### src/rtl/gate_sweep_ctrl.sv
`timescale 1ns/1ps
`default_nettype none
// ============================================================================
// Module      : gate_sweep_ctrl
// Description : Steps one logic gate under test through every input vector,
//               checks its output against a reference and reports the result.
// Revision    : 1.0 - initial release
// ============================================================================
module gate_sweep_ctrl #(
    parameter int N_IN = 2,
    parameter int HOLD = 5
) (
    input  logic            clk,
    input  logic            rst_n,
    input  logic            start,
    input  logic [2:0]      op,
    input  logic            dut_y,
    output logic [N_IN-1:0] dut_in,
    output logic            busy,
    output logic            done,
    output logic            pass,
    output logic            op_err,
    output logic [N_IN:0]   err_count,
    output logic            fail_valid,
    output logic [N_IN-1:0] fail_vec
);

    localparam int HW = (HOLD > 1) ? $clog2(HOLD) : 1;
    localparam logic [HW-1:0] c_HOLD_LAST = HW'(HOLD - 1);

    typedef enum logic [1:0] {
        S_IDLE  = 2'd0,
        S_SWEEP = 2'd1,
        S_DONE  = 2'd2
    } state_t;

    state_t          state_q, state_d;
    logic [2:0]      op_q, op_d;
    logic [N_IN-1:0] vec_q, vec_d;
    logic [HW-1:0]   hold_q, hold_d;
    logic [N_IN-1:0] dut_in_q, dut_in_d;
    logic            busy_q, busy_d;
    logic            done_q, done_d;
    logic            pass_q, pass_d;
    logic            op_err_q, op_err_d;
    logic [N_IN:0]   err_count_q, err_count_d;
    logic            fail_valid_q, fail_valid_d;
    logic [N_IN-1:0] fail_vec_q, fail_vec_d;

    logic            w_expected;
    logic            w_mismatch;

    // Reference output of the latched gate function for the current vector
    always_comb begin
        w_expected = 1'b0;
        case (op_q)
            3'd0:    w_expected = &vec_q;
            3'd1:    w_expected = |vec_q;
            3'd2:    w_expected = ~&vec_q;
            3'd3:    w_expected = ~|vec_q;
            3'd4:    w_expected = ^vec_q;
            3'd5:    w_expected = ~^vec_q;
            default: w_expected = 1'b0;
        endcase
    end

    assign w_mismatch = (dut_y != w_expected);

    always_comb begin
        state_d      = state_q;
        op_d         = op_q;
        vec_d        = vec_q;
        hold_d       = hold_q;
        pass_d       = pass_q;
        op_err_d     = op_err_q;
        err_count_d  = err_count_q;
        fail_valid_d = fail_valid_q;
        fail_vec_d   = fail_vec_q;

        case (state_q)
            S_IDLE: begin
                if (start) begin
                    op_d         = op;
                    vec_d        = '0;
                    hold_d       = '0;
                    pass_d       = 1'b0;
                    op_err_d     = 1'b0;
                    err_count_d  = '0;
                    fail_valid_d = 1'b0;
                    fail_vec_d   = '0;
                    if (op < 3'd6) begin
                        state_d = S_SWEEP;
                    end else begin
                        state_d  = S_DONE;
                        op_err_d = 1'b1;
                    end
                end
            end
            S_SWEEP: begin
                if (hold_q == c_HOLD_LAST) begin
                    hold_d = '0;
                    if (w_mismatch) begin
                        if (!(&err_count_q)) begin
                            err_count_d = err_count_q + (N_IN + 1)'(1);
                        end
                        if (!fail_valid_q) begin
                            fail_vec_d   = vec_q;
                            fail_valid_d = 1'b1;
                        end
                    end
                    if (&vec_q) begin
                        state_d = S_DONE;
                        // Final sample counts toward the verdict
                        pass_d  = !(fail_valid_q || w_mismatch);
                    end else begin
                        vec_d = vec_q + N_IN'(1);
                    end
                end else begin
                    hold_d = hold_q + HW'(1);
                end
            end
            S_DONE: begin
                state_d = S_IDLE;
            end
            default: begin
                state_d = S_IDLE;
            end
        endcase

        busy_d   = (state_d == S_SWEEP);
        done_d   = (state_d == S_DONE);
        dut_in_d = busy_d ? vec_d : '0;
    end

    always_ff @(posedge clk or negedge rst_n) begin
        if (!rst_n) begin
            state_q      <= S_IDLE;
            op_q         <= '0;
            vec_q        <= '0;
            hold_q       <= '0;
            dut_in_q     <= '0;
            busy_q       <= 1'b0;
            done_q       <= 1'b0;
            pass_q       <= 1'b0;
            op_err_q     <= 1'b0;
            err_count_q  <= '0;
            fail_valid_q <= 1'b0;
            fail_vec_q   <= '0;
        end else begin
            state_q      <= state_d;
            op_q         <= op_d;
            vec_q        <= vec_d;
            hold_q       <= hold_d;
            dut_in_q     <= dut_in_d;
            busy_q       <= busy_d;
            done_q       <= done_d;
            pass_q       <= pass_d;
            op_err_q     <= op_err_d;
            err_count_q  <= err_count_d;
            fail_valid_q <= fail_valid_d;
            fail_vec_q   <= fail_vec_d;
        end
    end

    assign dut_in     = dut_in_q;
    assign busy       = busy_q;
    assign done       = done_q;
    assign pass       = pass_q;
    assign op_err     = op_err_q;
    assign err_count  = err_count_q;
    assign fail_valid = fail_valid_q;
    assign fail_vec   = fail_vec_q;

endmodule
`default_nettype wire

### config.mk
export PLATFORM = asap7
export DESIGN_NAME = gate_sweep_ctrl
export DESIGN_NICKNAME = d
export VERILOG_FILES = /design/src/rtl/gate_sweep_ctrl.sv
export SDC_FILE = /design/constraint.sdc
export NUM_CORES = 1
export LEC_CHECK = 0
export BUFFER_PORTS_ARGS = -buffer_cell BUFx2_ASAP7_75t_R
export CELL_PAD_IN_SITES_DETAIL_PLACEMENT = 1
export CELL_PAD_IN_SITES_GLOBAL_PLACEMENT = 2
export CORE_ASPECT_RATIO = 1.2
export CORE_UTILIZATION = 37
export CORNER = BC
export DETAILED_ROUTE_END_ITERATION = 10
export GPL_ROUTABILITY_DRIVEN = 0
export PLACE_DENSITY = 0.82
export SLEW_MARGIN = 30
export SYNTH_ARGS = -nofsm -noshare
export SYNTH_HDL_FRONTEND = slang
export SYNTH_SLANG_ARGS = --single-unit
### constraint.sdc
# times in ps, capacitances in fF
create_clock -name clk -period 244 [get_ports clk]
set_input_delay 48.8 -clock clk [delete_from_list [all_inputs] [get_ports clk]]
set_output_delay 48.8 -clock clk [all_outputs]
set_load 5 [all_outputs]
==> flow_summary.ini <==
[route]
vias = 1113
wl_m2_um = 112
drc_errors = 0
top_layer_used = M5
detail_route.first_pass.iterations = 2
avgRoutedWirePerCell_um = 1.53
m4_wirelength_um = 18
ant_nets = 0
finalWirelength_um = 310
wl_m3_um = 166
drt-vias-per-instance = 5.48
drtIter0Drc = 31

[synthesis]
synth_seq_cells = 20
synth_top_area_frac = 0.467
synth_cells = 112
syn_area_per_cell_um2 = 0.145
synthesis.area_um2 = 16.2
yosysWarnings = 1
yosys_most_used_dff = DFFASRHQNx1
async_flop_share = 1.00
synth_seq_area_share = 0.467
yosys-top-cells-area = DFFASRHQNx1, INVx1, AO21x1
netlist.top_cell.by_area = DFFASRHQNx1
yosys-top-cells-count = DFFASRHQNx1, INVx1, AO21x1, AND2x2, AND3x1
synth_cell_type_count = 33

[finish]
num_antenna_cells = 0
layout.nets = 160
area_delta_synth_final_pct = 23.3
fillers = 294
drive_gt1_frac = 0.265

[sta]
hold_violations = 0
finClkSkew_ps = 2.47
hold-worst-slack_ps = 19.3
tns_ps = 0
max_freq_mhz = 4340
layout_worst_path_cycle_share = 0.943
min_period_ps = 230
setup_viol_count_final = 0
grt_setup_unrepaired = no
worst_pin_slew_ps = 73.9
slew_headroom = 0.769
slew_viol_final = 0

[clock_tree]
post_cts_resized = 0
clk_latency_ps = 34
root_buffer = BUFx2
cts_tree = done
cts.hold.buffers_added = 0
postCtsSetupBuffers = 0
numClockSinks = 20
clk_pin_slew_worst_paths_ps = 26
clockBufferDepth = 2
htree_num_levels = 1
cts_buffers = 3

[floorplan]
ios = 19
initial_utilization = 0.386
rows = 26
die_area_um2 = 74.5
die_h_um = 9.26
die_w_um = 8.05
fp.coreArea_um2 = 42.1

[setup_path]
r2r_end = fail_vec[0]
critPathLaunch = vec_q[0]
worstSetupEndpoint = fail_vec[0]
path_class = flop to flop
reg2reg_from = vec_q[0]
startpoint_type = flop
arrival_ps = 254
path_max_fanout = 9
regToRegSetupSlack_ps = 14
crit_required_ps = 268
reg2reg_depth = 6
end_kind = flop

[global_route]
overflow = 0
grt_pass1_wl_um = 520
grt_pass1_vias = 1167
grt_start_max_net_pins = 21
grtUsageTotal = 0.0544

[status]
status = finished, final reports clean

[power]
leakagePower_nw = 8.96
peakVddDrop_mv = 4.53
p_per_area_nw_per_um2 = 33500

[place]
hpwl_um = 243
portBuffers = 18

[run]
drv_cap = 0

[worst_hold_path]
holdCritPathClass = input port to asynchronous set/reset pin
-- registers in the layout (all words and copies together) (netlist names) --
name and cells:
fail_vec 2, dut_in 2, op_err 1, err_count 3, op_q 3, pass 1
hold_q 3, done 1, busy 1, fail_valid 1, vec_q 2
-- power by group --
part	switching, mW	internal, mW
sequential	0.0415	0.180
clock	0.0391	0.0352
combinational	0.217	0.157
total	0.298	0.373
-- cell usage in the layout (no fill, tap or decap), drive strengths merged --
master     count
FA             1
NOR3           2
AND5           1
DFFASRHQN     20
OA211          1
XOR2           2
AND4           2
TIEHI         20
OA21           2
BUF           24
NOR2           2
OAI21          4
AO32           2
AO22           3
NAND2          3
AND3           7
AOI21          4
OR5            2
INV           22
OAI22          1
OR4            2
AO21           9
AOI211         1
XNOR2          1
OR3            5
OR2            1
AND2           7
-- worst max-delay path, stage by stage, from the launching register on --
cell,delay [ps]
DFFASRHQNx1,46
INVx1,18
FAx1,47
OR3x1,26
AND4x1,33
OR5x1,41
OAI21x1,7
-- kinds of logic after synthesis --
kind of cell	after synthesis	synth area share
AOI/OAI and AO/OA	27	0.185
xor gates and xnor gates	3	0.0314
adders and majority gates	1	0.0126
buffers and inverters	26	0.0898
DFF	20	0.467
other	1	0.00269
and+or+nand+nor	34	0.212
-- layer usage --
| layer | global-route usage | vias up |
|---|---|---|
| M3 | 0.122 | 41 |
| M6 | 0 | 0 |
| M5 | 0.0189 | 0 |
| M1 | - | 429 |
| M2 | 0.103 | 630 |
| M7 | 0 | - |
| M4 | 0.0191 | 13 |
-- cell type report --
class,instances,area [um2],share of cell area
Multi-Input combinational cell,65,7.16,0.357
Timing Repair Buffer,20,1.49,0.0742
Sequential cell,20,7.58,0.378
Inverter,22,1.02,0.0509
Clock buffer,4,0.394,0.0197
Tie cell,20,0.875,0.0437
Tap cell,52,1.52,0.0757
-- through the flow --
step	instances	setup slack, ps	area [um2]	total power [mW]	util
3_3_place_gp	199	22.9	19.6	0.594	0.467
4_1_cts	203	15.1	20.0	0.673	0.476
3_5_place_dp	199	17.9	19.6	0.600	0.467
2_1_floorplan	131	17.7	17.1	0.543	-
5_1_grt	203	7.95	20.0	0.693	0.476
6_report	203	13.8	20.0	0.671	0.476
-- worst min path at each step --
stage | start | to | slack (ps) | cells past startpoint
after CTS | rst_n | err_count[0] | 20 | 1
final | rst_n | pass | 19 | 1
after global placement | fail_vec[0] | fail_vec[0] | 38 | 1
after global routing | rst_n | err_count[0] | 19 | 1
after detailed placement | pass | pass | 39 | 1
after floorplan | rst_n | busy | 32 | 0
No activity file was read; power rests on OpenSTA's default activity.
